**config.mk**
```make
export PLATFORM = asap7
export DESIGN_NAME = fifo_synch_1r1w_flex
export DESIGN_NICKNAME = d
export VERILOG_FILES = /design/src/rtl/fifo_synch_1r1w_flex.sv
export SDC_FILE = /design/constraint.sdc
export NUM_CORES = 1
export LEC_CHECK = 0
export BUFFER_PORTS_ARGS = -buffer_cell BUFx4_ASAP7_75t_R
export CORE_MARGIN = 1.5
export CORE_UTILIZATION = 45
export CORNER = BC
export CTS_CLUSTER_DIAMETER = 8
export DETAILED_ROUTE_END_ITERATION = 8
export SLEW_MARGIN = 10
export SYNTH_ARGS = -nofsm -noshare
export SYNTH_HDL_FRONTEND = slang
export SYNTH_SLANG_ARGS = --single-unit
```
**constraint.sdc**
```tcl
# times in ps, capacitances in fF
create_clock -name clk_i -period 280 [get_ports clk_i]
set_input_delay 28 -clock clk_i [delete_from_list [all_inputs] [get_ports clk_i]]
set_output_delay 28 -clock clk_i [all_outputs]
set_load 0.5 [all_outputs]
```
**src/rtl/fifo_synch_1r1w_flex.sv**
```systemverilog
// Synchronous single-read/single-write FIFO with first-word fall-through.
// The head word is held in a register so data_o never comes straight from
// the memory array. Depth need not be a power of two: the pointers wrap
// explicitly at depth_p-1. Almost-full/empty flags are thresholded at run time.
module fifo_synch_1r1w_flex #(
    parameter  int width_p = 8,
    parameter  int depth_p = 16,
    localparam int cnt_w   = $clog2(depth_p + 1),
    localparam int ptr_w   = $clog2(depth_p)
) (
    input  logic               clk_i,
    input  logic               reset_n_i,
    input  logic               flush_i,
    input  logic [width_p-1:0] data_i,
    input  logic               valid_i,
    output logic               ready_o,
    output logic               valid_o,
    output logic [width_p-1:0] data_o,
    input  logic               yumi_i,
    input  logic [cnt_w-1:0]   afull_thresh_i,
    input  logic [cnt_w-1:0]   aempty_thresh_i,
    output logic [cnt_w-1:0]   count_o,
    output logic               almost_full_o,
    output logic               almost_empty_o,
    output logic               underflow_o
);

    localparam logic [ptr_w-1:0] ptr_max = ptr_w'(depth_p - 1);
    localparam logic [cnt_w-1:0] cnt_max = cnt_w'(depth_p);

    logic [width_p-1:0] mem_q [depth_p];

    logic [ptr_w-1:0]   wr_ptr_q, wr_ptr_d;
    logic [ptr_w-1:0]   rd_ptr_q, rd_ptr_d;
    logic [cnt_w-1:0]   count_q, count_d;
    logic [width_p-1:0] data_q, data_d;
    logic               underflow_q, underflow_d;

    logic               enq;
    logic               deq;
    logic               mem_we;
    logic [ptr_w-1:0]   wr_ptr_inc;
    logic [ptr_w-1:0]   rd_ptr_inc;

    assign ready_o        = (count_q != cnt_max);
    assign valid_o        = (count_q != '0);
    assign data_o         = data_q;
    assign count_o        = count_q;
    assign underflow_o    = underflow_q;
    assign almost_full_o  = (count_q >= afull_thresh_i);
    assign almost_empty_o = (count_q <= aempty_thresh_i);

    // Next-state: handshakes, pointer wrap, occupancy and head-register source.
    always_comb begin
        enq         = valid_i & ready_o;
        deq         = yumi_i & valid_o;
        mem_we      = enq & ~flush_i;
        wr_ptr_inc  = (wr_ptr_q == ptr_max) ? '0 : wr_ptr_q + ptr_w'(1);
        rd_ptr_inc  = (rd_ptr_q == ptr_max) ? '0 : rd_ptr_q + ptr_w'(1);

        wr_ptr_d    = wr_ptr_q;
        rd_ptr_d    = rd_ptr_q;
        count_d     = count_q;
        data_d      = data_q;
        underflow_d = underflow_q;

        if (flush_i) begin
            // Flush wins over any handshake; the head register is left alone.
            wr_ptr_d    = '0;
            rd_ptr_d    = '0;
            count_d     = '0;
            underflow_d = 1'b0;
        end else begin
            underflow_d = underflow_q | (yumi_i & ~valid_o);
            if (enq) wr_ptr_d = wr_ptr_inc;
            if (deq) rd_ptr_d = rd_ptr_inc;

            unique case ({enq, deq})
                2'b10:   count_d = count_q + cnt_w'(1);
                2'b01:   count_d = count_q - cnt_w'(1);
                default: count_d = count_q;
            endcase

            // The entry after the read pointer already holds the next word when
            // two or more are stored; with exactly one stored, the incoming word
            // is the next head and never passes through memory on its way out.
            if (deq && (count_q >= cnt_w'(2))) begin
                data_d = mem_q[rd_ptr_inc];
            end else if (enq && deq && (count_q == cnt_w'(1))) begin
                data_d = data_i;
            end else if (enq && (count_q == '0)) begin
                data_d = data_i;
            end
        end
    end

    // Storage array; deliberately not reset.
    always_ff @(posedge clk_i) begin
        if (mem_we) begin
            mem_q[wr_ptr_q] <= data_i;
        end
    end

    // Control and head-register flops with asynchronous active-low reset.
    always_ff @(posedge clk_i or negedge reset_n_i) begin
        if (!reset_n_i) begin
            wr_ptr_q    <= '0;
            rd_ptr_q    <= '0;
            count_q     <= '0;
            data_q      <= '0;
            underflow_q <= 1'b0;
        end else begin
            wr_ptr_q    <= wr_ptr_d;
            rd_ptr_q    <= rd_ptr_d;
            count_q     <= count_d;
            data_q      <= data_d;
            underflow_q <= underflow_d;
        end
    end

endmodule

```
**asap7_excerpts/config.mk**
```make
# Excerpt of asap7/config.mk
# The design's config.mk overrides what is set with ?=.
export DONT_USE_CELLS          = *x1p*_ASAP7* *xp*_ASAP7*
export DONT_USE_CELLS          += SDF* ICG*
export IO_PLACER_H             ?= M4
export IO_PLACER_V             ?= M5
export PLACE_DENSITY ?= 0.60
export MIN_ROUTING_LAYER       ?= M2
export MIN_CLK_ROUTING_LAYER   ?= M4
export MAX_ROUTING_LAYER       ?= M7
```
**asap7_excerpts/tech.lef**
```lef
# Excerpt of asap7/lef/asap7_tech_1x_201209.lef
LAYER M1
  TYPE ROUTING ;
  DIRECTION VERTICAL ;
  PITCH 0.036 ;
  WIDTH 0.018 ;
END M1
LAYER M2
  TYPE ROUTING ;
  DIRECTION HORIZONTAL ;
  WIDTH 0.018 ;
  PITCH 0.045 0.036 ;
END M2
LAYER M3
  TYPE ROUTING ;
  DIRECTION VERTICAL ;
  PITCH 0.036 ;
  WIDTH 0.018 ;
END M3
LAYER M4
  TYPE ROUTING ;
  DIRECTION HORIZONTAL ;
  PITCH 0.048 ;
  WIDTH 0.024 ;
END M4
LAYER M5
  TYPE ROUTING ;
  DIRECTION VERTICAL ;
  PITCH 0.048 ;
  WIDTH 0.024 ;
END M5
LAYER M6
  TYPE ROUTING ;
  DIRECTION HORIZONTAL ;
  PITCH 0.064 ;
  WIDTH 0.032 ;
END M6
LAYER M7
  TYPE ROUTING ;
  DIRECTION VERTICAL ;
  PITCH 0.064 ;
  WIDTH 0.032 ;
  TYPE ROUTING ;
  DIRECTION VERTICAL ;
END M7
# Excerpt of asap7/lef/asap7sc7p5t_28_R_1x_220121a.lef
SITE asap7sc7p5t
  CLASS CORE ;
  SIZE 0.054 BY 0.270 ;
END asap7sc7p5t
```
**asap7_excerpts/setRC.tcl**
```tcl
# Excerpt of asap7/setRC.tcl
# kohm/um and fF/um, for estimates until the routed wires are extracted.
set_layer_rc -layer M2 -resistance 4.62311E-02 -capacitance 1.84542E-01
set_layer_rc -layer M3 -resistance 3.63251E-02 -capacitance 1.53955E-01
set_layer_rc -layer M4 -resistance 2.03083E-02 -capacitance 1.89434E-01
set_layer_rc -layer M5 -resistance 1.93005E-02 -capacitance 1.71593E-01
set_layer_rc -layer M6 -resistance 1.18619E-02 -capacitance 1.76146E-01
set_layer_rc -layer M7 -resistance 1.25311E-02 -capacitance 1.47030E-01
set_wire_rc -signal -resistance 3.23151E-02 -capacitance 1.73323E-01
set_wire_rc -clock -resistance 5.13971E-02 -capacitance 1.44549E-01
```
**asap7_excerpts/cells.lib**
```liberty
/* Parts of the Liberty data used for synthesis and timing (excerpt, values as in the source).
   Cells: for some kinds of gate, the type with the most total area after synthesis of run 1. It
   also covers part of the worst setup path after synthesis of run 1. Delay tables are given for
   some arcs of that path. Where several tables fit an arc's edges, the slowest sets its delay;
   tables that set no delay on this path are left out. Units and nominal conditions, the same in
   each file, are given once. Everything else is left out. */
/* asap7/lib/NLDM/asap7sc7p5t_AO_RVT_FF_nldm_211120.lib.gz */
library (asap7sc7p5t_AO_RVT_FF_nldm_211120) {
  delay_model : table_lookup;
  capacitive_load_unit (1,ff);
  leakage_power_unit : "1pW";
  time_unit : "1ps";
  voltage_unit : "1V";
  input_threshold_pct_fall : 50;
  input_threshold_pct_rise : 50;
  nom_temperature : 0;
  nom_voltage : 0.77;
  output_threshold_pct_fall : 50;
  output_threshold_pct_rise : 50;
  slew_lower_threshold_pct_fall : 10;
  slew_lower_threshold_pct_rise : 10;
  slew_upper_threshold_pct_fall : 90;
  slew_upper_threshold_pct_rise : 90;
  operating_conditions (PVT_0P77V_0C) {
    process : 1;
    temperature : 0;
    voltage : 0.77;
  }
  lu_table_template (delay_template_7x7_x1) {
    variable_1 : input_net_transition;
    variable_2 : total_output_net_capacitance;
  }
  cell (AO21x1_ASAP7_75t_R) {
    area : 0.08748;
    leakage_power () {
      value : 82.0151;
    }
    pin (Y) {
      direction : output;
      function : "(A1 * A2) + (B)";
      max_capacitance : 46.08;
    }
    pin (A1) {
      direction : input;
      capacitance : 0.620008;
    }
    pin (A2) {
      direction : input;
      capacitance : 0.634173;
    }
    pin (B) {
      direction : input;
      capacitance : 0.634463;
    }
  }
  cell (AO21x2_ASAP7_75t_R) {
    area : 0.10206;
    pin (Y) {
      direction : output;
      function : "(A1 * A2) + (B)";
      max_capacitance : 92.16;
      timing () {
        related_pin : "B";
        timing_sense : positive_unate;
        timing_type : combinational;
        when : "(!A1 * A2)";
        cell_rise (delay_template_7x7_x1) {
          index_1 ("5, 10, 20, 40, 80, 160, 320");
          index_2 ("1.44, 2.88, 5.76, 11.52, 23.04, 46.08, 92.16");
          values ( \
            "11.8225, 14.0856, 18.1421, 25.875, 41.1293, 71.5359, 132.269", \
            "13.3961, 15.6574, 19.7166, 27.4601, 42.7185, 73.1292, 133.864", \
            "15.9764, 18.2653, 22.3374, 30.0745, 45.3483, 75.7634, 136.507", \
            "19.4953, 21.8314, 25.9568, 33.7272, 49.038, 79.4501, 140.198", \
            "23.9711, 26.4113, 30.6222, 38.3914, 53.7344, 84.267, 144.957", \
            "29.3924, 32.0813, 36.4641, 44.2767, 59.5077, 89.9553, 150.651", \
            "35.201, 38.3243, 43.0847, 51.0984, 66.3452, 96.8847, 157.531" \
          );
        }
      }
    }
    pin (A1) {
      direction : input;
      capacitance : 0.619635;
    }
    pin (A2) {
      direction : input;
      capacitance : 0.635558;
    }
    pin (B) {
      direction : input;
      capacitance : 0.635811;
    }
  }
}
/* asap7/lib/NLDM/asap7sc7p5t_INVBUF_RVT_FF_nldm_220122.lib.gz */
library (asap7sc7p5t_INVBUF_RVT_FF_nldm_211120) {
  lu_table_template (delay_template_7x7_x1) {
    variable_1 : input_net_transition;
    variable_2 : total_output_net_capacitance;
  }
  cell (BUFx6f_ASAP7_75t_R) {
    area : 0.1458;
    pin (Y) {
      direction : output;
      function : "A";
      max_capacitance : 184.32;
      timing () {
        related_pin : "A";
        timing_sense : positive_unate;
        timing_type : combinational;
        cell_fall (delay_template_7x7_x1) {
          index_1 ("5, 10, 20, 40, 80, 160, 320");
          index_2 ("2.88, 5.76, 11.52, 23.04, 46.08, 92.16, 184.32");
          values ( \
            "11.6621, 13.293, 16.0337, 20.8956, 30.1405, 48.369, 84.7359", \
            "13.3651, 14.9841, 17.745, 22.5971, 31.841, 50.0699, 86.4332", \
            "16.4406, 18.0847, 20.795, 25.6444, 34.9128, 53.1437, 89.5148", \
            "20.8547, 22.59, 25.426, 30.38, 39.6808, 57.9089, 94.2168", \
            "27.0463, 28.9333, 31.9833, 37.1106, 46.4456, 64.7215, 101.006", \
            "35.7222, 37.8226, 41.1084, 46.4533, 55.8543, 74.0139, 110.301", \
            "48.2373, 50.5824, 54.2681, 60.1279, 69.7688, 87.9994, 124.265" \
          );
        }
      }
    }
    pin (A) {
      direction : input;
      capacitance : 1.33316;
    }
  }
}
/* asap7/lib/NLDM/asap7sc7p5t_OA_RVT_FF_nldm_211120.lib.gz */
library (asap7sc7p5t_OA_RVT_FF_nldm_211120) {
  cell (OA21x2_ASAP7_75t_R) {
    area : 0.10206;
    leakage_power () {
      value : 118.393;
    }
    pin (Y) {
      direction : output;
      function : "(A1 * B) + (A2 * B)";
      max_capacitance : 92.16;
    }
    pin (A1) {
      direction : input;
      capacitance : 0.618357;
    }
    pin (A2) {
      direction : input;
      capacitance : 0.64849;
    }
    pin (B) {
      direction : input;
      capacitance : 0.636321;
    }
  }
}
/* asap7/lib/NLDM/asap7sc7p5t_SIMPLE_RVT_FF_nldm_211120.lib.gz */
library (asap7sc7p5t_SIMPLE_RVT_FF_nldm_250407) {
  lu_table_template (delay_template_7x7) {
    variable_1 : input_net_transition;
    variable_2 : total_output_net_capacitance;
  }
  cell (AND4x2_ASAP7_75t_R) {
    area : 0.11664;
    pin (Y) {
      direction : output;
      function : "(A * B * C * D)";
      max_capacitance : 92.16;
      timing () {
        related_pin : "D";
        timing_sense : positive_unate;
        timing_type : combinational;
        cell_rise (delay_template_7x7) {
          index_1 ("5, 10, 20, 40, 80, 160, 320");
          index_2 ("1.44, 2.88, 5.76, 11.52, 23.04, 46.08, 92.16");
          values ( \
            "26.2911, 29.5639, 34.8911, 43.8691, 59.9227, 90.6575, 151.53", \
            "26.9154, 30.1883, 35.5136, 44.4924, 60.5628, 91.2817, 152.157", \
            "27.9629, 31.232, 36.5554, 45.5351, 61.5901, 92.335, 153.21", \
            "29.6108, 32.9151, 38.2894, 47.305, 63.3881, 94.1326, 155.008", \
            "32.0571, 35.4309, 40.8816, 50.0111, 66.2536, 97.086, 157.957", \
            "35.8941, 39.4073, 45.0193, 54.3003, 70.6581, 101.598, 162.665", \
            "41.4636, 45.2412, 51.2216, 61.0194, 77.6487, 108.914, 169.961" \
          );
        }
      }
    }
    pin (A) {
      direction : input;
      capacitance : 0.656848;
    }
    pin (B) {
      direction : input;
      capacitance : 0.613642;
    }
    pin (C) {
      direction : input;
      capacitance : 0.611367;
    }
    pin (D) {
      direction : input;
      capacitance : 0.629098;
    }
  }
  cell (NOR2x1_ASAP7_75t_R) {
    area : 0.08748;
    cell_leakage_power : 45.8729;
    leakage_power () {
      value : 45.8729;
    }
    pin (Y) {
      direction : output;
      function : "(!A * !B)";
      max_capacitance : 46.08;
    }
    pin (A) {
      direction : input;
      capacitance : 1.08944;
    }
    pin (B) {
      direction : input;
      capacitance : 1.10419;
    }
  }
}
/* asap7/lib/NLDM/asap7sc7p5t_SEQ_RVT_FF_nldm_220123.lib */
library (asap7sc7p5t_SEQ_RVT_FF_nldm_220123) {
  cell (DFFHQNx1_ASAP7_75t_R) {
    area : 0.2916;
    leakage_power () {
      value : 150.698;
    }
    pin (QN) {
      direction : output;
      function : "IQN";
      max_capacitance : 46.08;
    }
    pin (CLK) {
      direction : input;
      capacitance : 0.52201;
    }
    pin (D) {
      direction : input;
      capacitance : 0.62135;
    }
    ff (IQN,IQNN) {
      clocked_on : "CLK";
      next_state : "!D";
    }
  }
}
```
# Word-level counts from Yosys, hierarchy flattened
# Memories as Yosys holds them, arrays and structs flattened.
# Index checks and enable logic that the tools add are counted.
# W data, S select, Z words.
[word_totals]
register_bits = 22
latch_bits = 0
mem_bits_rw = 128
rom_bits = 0
in_bits = 23
out_inout_bits = 18
elab_cells = 51
mem_count = 1
[op_classes]
addsub = 4
n_mul = 0
div_mod_pow = 0
n_lt_le_gt_ge = 3
eq_ne = 6
shift = 0
n_mux = 14
bitwise = 7
reduce_logical = 11
[memory_table]
columns = ["name", "words", "width", "read_ports", "rd_ports_with_merged_regs", "write_ports", "line_no", "text"]
rows = [
  ["mem_q", 16, 8, 1, 0, 1, "31", "logic [width_p-1:0] mem_q [depth_p];"],
]
[ops]
columns = ["operator", "count"]
rows = [
  ["$mux W4", 6],
  ["$mux W8", 3],
  ["$pmux W5 S2", 1],
  ["$add A4 B1 Y4 const B", 2],
  ["$eq A4 B4 Y1 const B", 2],
  ["$reduce_bool A3 Y1", 2],
  ["$add A5 B1 Y5 const B", 1],
  ["$eq A5 B1 Y1 const B", 1],
  ["$ge A5 B2 Y1 const B", 1],
  ["$ge A5 B5 Y1", 1],
  ["$le A5 B5 Y1", 1],
  ["$logic_not A5 Y1", 1],
  ["$mux W5", 1],
  ["$ne A5 B5 Y1 const B", 1],
  ["$reduce_bool A5 Y1", 1],
  ["$sub A5 B1 Y5 const B", 1],
  ["$and A1 B1 Y1", 4],
  ["$logic_and A1 B1 Y1", 4],
  ["$reduce_bool A2 Y1", 2],
  ["$mux W1", 3],
  ["$eq A2 B1 Y1 const B", 1],
  ["$eq A2 B2 Y1 const B", 1],
  ["$not A1 Y1", 2],
  ["$reduce_and A2 Y1", 1],
  ["$or A1 B1 Y1", 1],
]

# Depth between registers and ports, before layout
# Gate-level depths: netlist of run 1.
[logic_depth]
ltp_word = 6
ltp_mapped = 9
mapped_depth_nobuf = 6

# Worst setup path before layout of run 1
# OpenSTA, ideal clock, no wires.
[synth_timing]
path_type = "flip-flop to flip-flop"
from = "register count_q[3], in the netlist count_o[3]"
to = "memory mem_q[1][5]"
setup_ps = 15.0
arrival_time_ps = 194.0
t_required_ps = 265.0
path_slack_ps = 70.9
path_stages_with_launch = 9
path_buffers = 2
period_less_slack_ps = 209.1
path_cell_list = "DFFASRHQNx1 AND4x2 AOI21x1 BUFx6f AND3x4 AND2x4 BUFx12f NOR2x1 AO21x2"
[synth_via]
elab_chain_cells = 5
[synth_rtl]
columns = ["element", "line_no", "text"]
rows = [
  ["start: declaration", "35", "logic [cnt_w-1:0] count_q, count_d;"],
  ["start signal: assignment", "115", "count_q <= count_d;"],
  ["$ne A5 B5 Y1", "45", "assign ready_o = (count_q != cnt_max);"],
  ["$and A1 B1 Y1", "55", "enq = valid_i & ready_o;"],
  ["$and A1 B1 Y1", "57", "mem_we = enq & ~flush_i;"],
  ["$mux W1", "99", "if (mem_we) begin"],
  ["$mux W1 (implied by the code)", "100", "mem_q[wr_ptr_q] <= data_i;"],
  ["end: declaration", "31", ""],
]
# Every way passes these cells.

# Worst setup path after layout of run 1
[layout_timing]
from = "register count_q[0], in the netlist count_o[0]"
to = "output almost_empty_o"
[layout_via]
elab_chain_cells = 1
[layout_rtl]
columns = ["element", "line_no", "text"]
rows = [
  ["$le A5 B5 Y1", "51", "assign almost_empty_o = (count_q <= aempty_thresh_i);"],
  ["end: declaration", "24", "output logic almost_empty_o,"],
]
# Every way passes these cells.

# The excerpt's cells in the synthesized netlist of run 1
[synth_cell_usage]
columns = ["lib_cell", "count", "total_area_um2"]
rows = [
  ["DFFHQNx1", 128, 37.325],
  ["NOR2x1", 132, 11.547],
  ["AO21x1", 131, 11.460],
  ["OA21x2", 28, 2.858],
  ["AO21x2", 26, 2.654],
  ["BUFx6f", 7, 1.021],
  ["AND4x2", 1, 0.117],
  ["other types (34)", 339, 40.357],
  ["total", 792, 107.338],
]

# Slew, load and delay along the worst setup path after synthesis of run 1
# OpenSTA, ideal clock, no wires.
[synth_launch]
path_type = "flip-flop to flip-flop"
launch_clock_arrival_ps = 0.0
[synth_arcs]
columns = ["lib_cell", "arc", "edges", "input_slew_ps", "load_fF", "cell_delay_ps", "t_out_ps"]
rows = [
  ["DFFASRHQNx1", "CLK->QN", "rise->rise", 0.0, 4.85, 51.4, 51.4],
  ["AND4x2", "D->Y", "rise->rise", 38.6, 3.45, 33.9, 85.3],
  ["AOI21x1", "A2->Y", "rise->fall", 18.6, 2.60, 12.4, 97.7],
  ["BUFx6f", "A->Y", "fall->fall", 19.4, 6.85, 18.4, 116.1],
  ["AND3x4", "C->Y", "fall->fall", 9.5, 4.40, 23.0, 139.0],
  ["AND2x4", "A->Y", "fall->fall", 11.1, 9.21, 20.8, 159.9],
  ["BUFx12f", "A->Y", "fall->fall", 14.9, 7.29, 15.8, 175.7],
  ["NOR2x1", "B->Y", "fall->rise", 7.4, 0.63, 6.4, 182.0],
  ["AO21x2", "B->Y", "rise->rise", 9.6, 0.62, 12.0, 194.0],
]
[synth_capture]
arrival_time_ps = 194.0
t_required_ps = 265.0
path_slack_ps = 70.9

==> metrics.cfg, run 1 <==
[clock_network]
clk_pin_slew_ps = 14
cts_tree = done
clkSinkCount = 150
htree_levels = 4
cts_buffers = 17
clockRootBuffer = BUFx4
max-clock-path-buffers = 2
clkLatencyLatePin_ps = 65

[final_layout]
fillers = 1153
fin_nets = 861
syn2layout_area_growth_pct = 10.6
seq_area_sq_um = 45.7
drive_above_1_share_pct = 31.4
multi_input_area_sq_um = 53.3
diodes = 0

[logic_synthesis]
ys_warn_count = 1
async_flop_share_pct = 14.7
synth_common_cells = 132 x NOR2x1, 131 x AO21x1, 128 x DFFHQNx1
synth_top_area_cell = DFFHQNx1
yosysMostFrequentCell = NOR2x1
synth_area_leaders = DFFHQNx1 35%, NOR2x1 11%, AO21x1 11%
syn_area_per_cell_sq_um = 0.136
synth_cell_types = 41
yosysTopAreaCellShare_pct = 34.8
ys_seq_elements = 150
synth_flop_cell = DFFHQNx1
yosysSeqAreaShare_pct = 42.5
synthCells = 792
syn_area_sq_um = 107

[routing]
drt_iter0_drc = 188
wire_per_inst_microns = 2.49
routed_wl_microns = 2400
vias_per_cell = 7.58
drtPass1Iterations = 4
drc = 0
postRouteAntennaNets = 0
dr_total_vias = 7303

[timing]
hold_viol = 0
fmax_mhz = 3650
finalCritPeriodShare_pct = 97.9
rsz0062_at_grt = false
fin_hold_ws_ps = 2.34
fin_tns_setup_ps = 0
timing.slew.headroom_pct = 70.8
slew_viol_final = 0
fin_crit_ps = 274
setup-violations-final = 0
tightestPinTransition_ps = 93.6
finClkSkew_ps = 6.31

[run_status]
outcome = finished clean

[worst_setup_path]
cp_max_fo = 4
cp-startpoint = count_o[0]
cp_cell_sequence = BUFx3 -> OR2x2 -> MAJx2 -> MAJx2 -> MAJx2 -> MAJx2 -> BUFx4
reg2reg_slack_ps = 23
r2r-start = count_o[0]
crit_path_top_delay_cell = DFFASRHQNx1
start_kind = flop
crit_arrival_ps = 246
crit_path_end_kind = output port
slowest_delay_ps = 49
worst-setup-path-type = flop to output port
cp.required_ps = 252
path_common_cell = MAJx2

[floorplanning]
fp-row-count = 56
coreArea_sq_um = 233
dieArea_sq_um = 340
initial_core_util_pct = 46.1
die_h_microns = 18.4
fp.dieW_microns = 18.4
io_pins = 41

[placement]
place_congestion = 0.544
hpwl_microns = 1620
portBuffers = 40

[hold_path]
hp-class = input port to asynchronous set/reset pin

[power_and_ir_drop]
peakVddDrop_mv = 7.42
p_leak_nw = 75.3
powerDensity_mw_per_mm2 = 26200

[global_route]
grt_max_degree = 36
grt_pass1_wl_microns = 3630
grt_pass1_vias = 6430
grt_overflow = 0
grt_use_total_pct = 8.49

[run]
cap_violations = 0

[where the power goes]
part	switching, W	internal (W)	leakage, nW
clock network	0.000377	0.000543	5.79
logic	0.000512	0.000587	50.3
registers	0.000107	0.000984	19.2
total	0.000997	0.00211	75.3
[cells by family after synthesis]
| logic type | Yosys count | synth area share (%) |
|---|---|---|
| other | 1 | 0.0407 |
| DFF | 150 | 42.5 |
| buffers and inverters | 108 | 7.73 |
| and+or+nand+nor | 255 | 22.0 |
| xor gates and xnor gates | 10 | 1.52 |
| AOI/OAI and AO/OA | 261 | 25.4 |
| adders and majority gates | 7 | 0.856 |
[worst max-delay path: cells and delay by family (launching register included)]
family | cells | cell delay [ps]
adder cells (fa/ha/maj) | 4 | 78
buffers and inverters | 2 | 37
AND/OR/NAND/NOR | 1 | 17
flip-flops | 1 | 49
[area by class of cell]
cell class,instances,share of cell area (%)
clock buffer,22,4.24
clock inverter,10,1.45
inverter,41,1.52
multi-input combinational,533,44.9
sequential,150,38.5
tap,112,2.75
tie,22,0.810
timing repair buffer,73,5.86
[registers in the layout, summed over array words and instances, names as in the netlist]
signal	count
mem_q	128
data_o	8
count_o	5
rd_ptr_q	4
wr_ptr_q	4
underflow_o	1
[layer usage]
metal	GRT usage [%]	wire, microns	part of all wire, %
M7	0	0	0
M6	0	0	0
M5	1.60	35	1.5
M4	2.01	178	7.4
M3	16.7	1150	48
M2	21.0	1030	43
[worst paths after layout]
| path | end | depth (start not counted) |
|---|---|---|
| hold / removal | data_o[6] | 3 |
| setup / recovery | almost_empty_o | 7 |
| min in group clk_i | mem_q[4][3] | 3 |
| max in group asynchronous | rd_ptr_q[1] | 3 |
| setup reg to reg | mem_q[3][5] | 9 |
| hold reg to reg | data_o[1] | 1 |
[layout by cell type (no fill, tap or decap), types with 12 or more instances in the layout]
cell | Yosys | layout
OA21x2 | 28 | 28
BUFx10 | 0 | 16
BUFx3 | 15 | 17
AND2x2 | 32 | 32
BUFx4 | 0 | 41
AO21x1 | 131 | 131
DFFHQNx1 | 128 | 128
OAI21x1 | 12 | 12
INVx1 | 40 | 40
AND3x1 | 20 | 20
AO21x2 | 26 | 26
AND2x4 | 12 | 12
BUFx2 | 35 | 13
TIEHIx1 | 1 | 22
NOR2x1 | 132 | 132
DFFASRHQNx1 | 22 | 22
NAND2x1 | 21 | 21
OA211x2 | 24 | 24
[through the flow]
stage	worst slack [ps]	cells	total power, W	cell area [sq um]	utilization (%)
3_5_place_dp	48.8	914	0.00219	111	47.6
6_report	5.96	963	0.00311	119	51.0
4_1_cts	2.88	960	0.00310	118	50.9
5_1_grt	0.162	963	0.00319	119	51.0
3_3_place_gp	50.6	914	0.00218	111	47.6
2_1_floorplan	70.9	813	0.00201	108	-
[repair_timing]
| item | in CTS | in global routing |
|---|---|---|
| resized for setup | 0 | 0 |
| cloned | 0 | 0 |
| setup endpoints to repair | 1 | 2 |
| hold buffers | 13 | 0 |
| hold endpoints to repair | 116 | 0 |
| setup buffers | 1 | 3 |
(Power assumes the default switching activity.)
==> run 2, diff against run 1 <==
- CTS_BUF_LIST: default -> BUFx16f_ASAP7_75t_R
- CTS_CLUSTER_DIAMETER: 8 -> 25
- RECOVER_POWER: default -> 100
==> run 2 against run 1 <==
Die area unchanged. Highest routed layer unchanged. Clock-buffer cell count decreased by 2. Hold slack improved by 0.51 ps. Critical endpoint is now almost_full_o. Largest power group is now clock. Final cell count decreased by 1.6%. Clock power increased by 21%. Sequential share of layout area increased by 0.22 points.
==> metrics.cfg, run 2 (synthesis gave the netlist of run 1 again) <==
[final_layout]
syn2layout_area_growth_pct = 10.0
largest_register_ffs = 128  ; unchanged
final_cell_mix = 132 x NOR2x1, 131 x AO21x1, 128 x DFFHQNx1
final_common_cell = NOR2x1
drive_above_1_share_pct = 29.8  ; -1.6 points
fin_nets = 846  ; -1.7%
diodes = 0  ; unchanged
finalInstanceArea_sq_um = 118  ; -0.57%
utilization_pct = 50.7  ; -0.29 points
regMostFlops = mem_q

[timing]
fin_tns_setup_ps = 0  ; unchanged
rsz0062_at_grt = false
timing.slew.headroom_pct = 70.5  ; -0.28 points
tightestPinTransition_ps = 94.5  ; +0.887 ps
hold_viol = 0  ; unchanged
fin_crit_ps = 270  ; -3.76 ps
finalCritPeriodShare_pct = 96.5  ; -1.3 points
slew_viol_final = 0  ; unchanged
setup-violations-final = 0  ; unchanged
finClkSkew_ps = 7.11  ; +0.800 ps
fmax_mhz = 3700  ; +1.4%

[worst_setup_path]
crit_arrival_ps = 242  ; -4 ps
cp_max_fo = 8  ; +4
crit_path_end_kind = output port
r2r_cells = 7  ; -2
worst-setup-path-type = flop to output port
start_kind = flop
cp.required_ps = 252  ; about the same

[power_and_ir_drop]
powerDensity_mw_per_mm2 = 27700  ; +5.7%
p_leak_nw = 74.7  ; -0.78%
peakVddDrop_mv = 10.3  ; +39%

[hold_path]
hold_path_depth = 3
hp-class = input port to flop

[placement]
placed_cell_area_sq_um = 111  ; unchanged
hpwl_microns = 1620  ; unchanged
place_congestion = 0.544  ; unchanged
portBuffers = 40  ; unchanged

[global_route]
grt_pass1_vias = 6393  ; -0.58%
grt_use_total_pct = 8.49  ; about the same
grt_overflow = 0  ; unchanged
grt_pass1_wl_microns = 3630  ; about the same
grt_max_degree = 36  ; unchanged

[routing]
postRouteAntennaNets = 0  ; unchanged
dr_total_vias = 7298  ; -0.068%
drt_iter0_drc = 193  ; +2.7%
vias_per_cell = 7.70  ; +1.5%
drc = 0  ; unchanged
m2_length_microns = 1020  ; -0.87%
drtPass1Iterations = 5  ; +1
wire_per_inst_microns = 2.53  ; +1.7%
routed-wl-m4_microns = 192  ; +7.9%
dr_wl_m3_microns = 1140  ; -0.69%
routed_wl_microns = 2400  ; +0.13%

[clock_network]
cts_buffers = 17  ; unchanged
clkSinkCount = 150  ; unchanged
cts_tree = done
clk_pin_slew_ps = 12  ; -2 ps
postCtsSetupRepairBufs = 0  ; -1
cts_hold_buf = 1  ; -12
clockRootBuffer = BUFx16f
clkLatencyLatePin_ps = 50  ; -15 ps
max-clock-path-buffers = 2  ; unchanged
htree_levels = 4  ; unchanged
ctsResizeCount = 0  ; unchanged

[floorplanning]
dieArea_sq_um = 340  ; unchanged
fp.dieW_microns = 18.4  ; unchanged
initial_core_util_pct = 46.1  ; unchanged
fp-row-count = 56  ; unchanged
coreArea_sq_um = 233  ; unchanged
io_pins = 41  ; unchanged
die_h_microns = 18.4  ; unchanged

[run]
cap_violations = 0  ; unchanged

[run_status]
outcome = finished clean

[run 2: cell count changes in the layout (fill, tap and decap cells not counted), sizes merged]
cell,previous run,this run
INV,48,50
BUF,95,78
[run 2: final timing paths]
check | from | endpoint | slack [ps]
max | count_o[0] | almost_full_o | 10
min reg2reg | data_o[1] | data_o[1] | 39
max in group asynchronous | reset_n_i | data_o[5] | 244
max reg2reg | rd_ptr_q[0] | data_o[1] | 22
min in group asynchronous | reset_n_i | count_o[2] | 14
min | flush_i | wr_ptr_q[1] | 3
[run 2: final cells by class]
class / count / area [sq um]
flip-flops and latches: 150 / 45.7
fillers: 1131 / 115
tie cells: 22 / 0.962
inverters: 41 / 1.79
clock buffers: 20 / 6.42
clock inverters: 12 / 1.84
repair buffers: 58 / 5.63
multi-input cells: 533 / 52.5
well taps: 112 / 3.27
[run 2: per-stage QoR]
| stage | hold WS [ps] | setup slack [ps] | instances | power (W) |
|---|---|---|---|---|
| global placement | 36.7 | 50.6 | 914 | 0.00218 |
| floorplan | 11.1 | 70.9 | 813 | 0.00201 |
| finish | 2.85 | 9.72 | 948 | 0.00327 |
| detailed placement | 36.7 | 48.8 | 914 | 0.00219 |
| global route | 1.46 | 2.57 | 948 | 0.00335 |
| CTS | 0.205 | 10.2 | 947 | 0.00328 |
[run 2: critical path: stages (launching register included)]
cell and delay [ps]:
DFFASRHQNx1 58, OA211x2 38, AO21x1 17, MAJx2 21, MAJx2 20, MAJx2 19
INVx1 6, BUFx4 16
[run 2: power by group]
part / switching, W / internal (W)
sequential: 0.000110 / 0.000987
clock: 0.000424 / 0.000682
combinational: 0.000502 / 0.000566
total: 0.00104 / 0.00223
[run 2: layer usage]
layer	vias to the layer above	track usage [%]	part of all wire [%]
M4	35	2.11	8.0
M7	-	0	0
M5	0	1.57	1.8
M3	389	16.6	48
M6	0	0	0
M2	4131	21.1	43
M1	2743	-	-
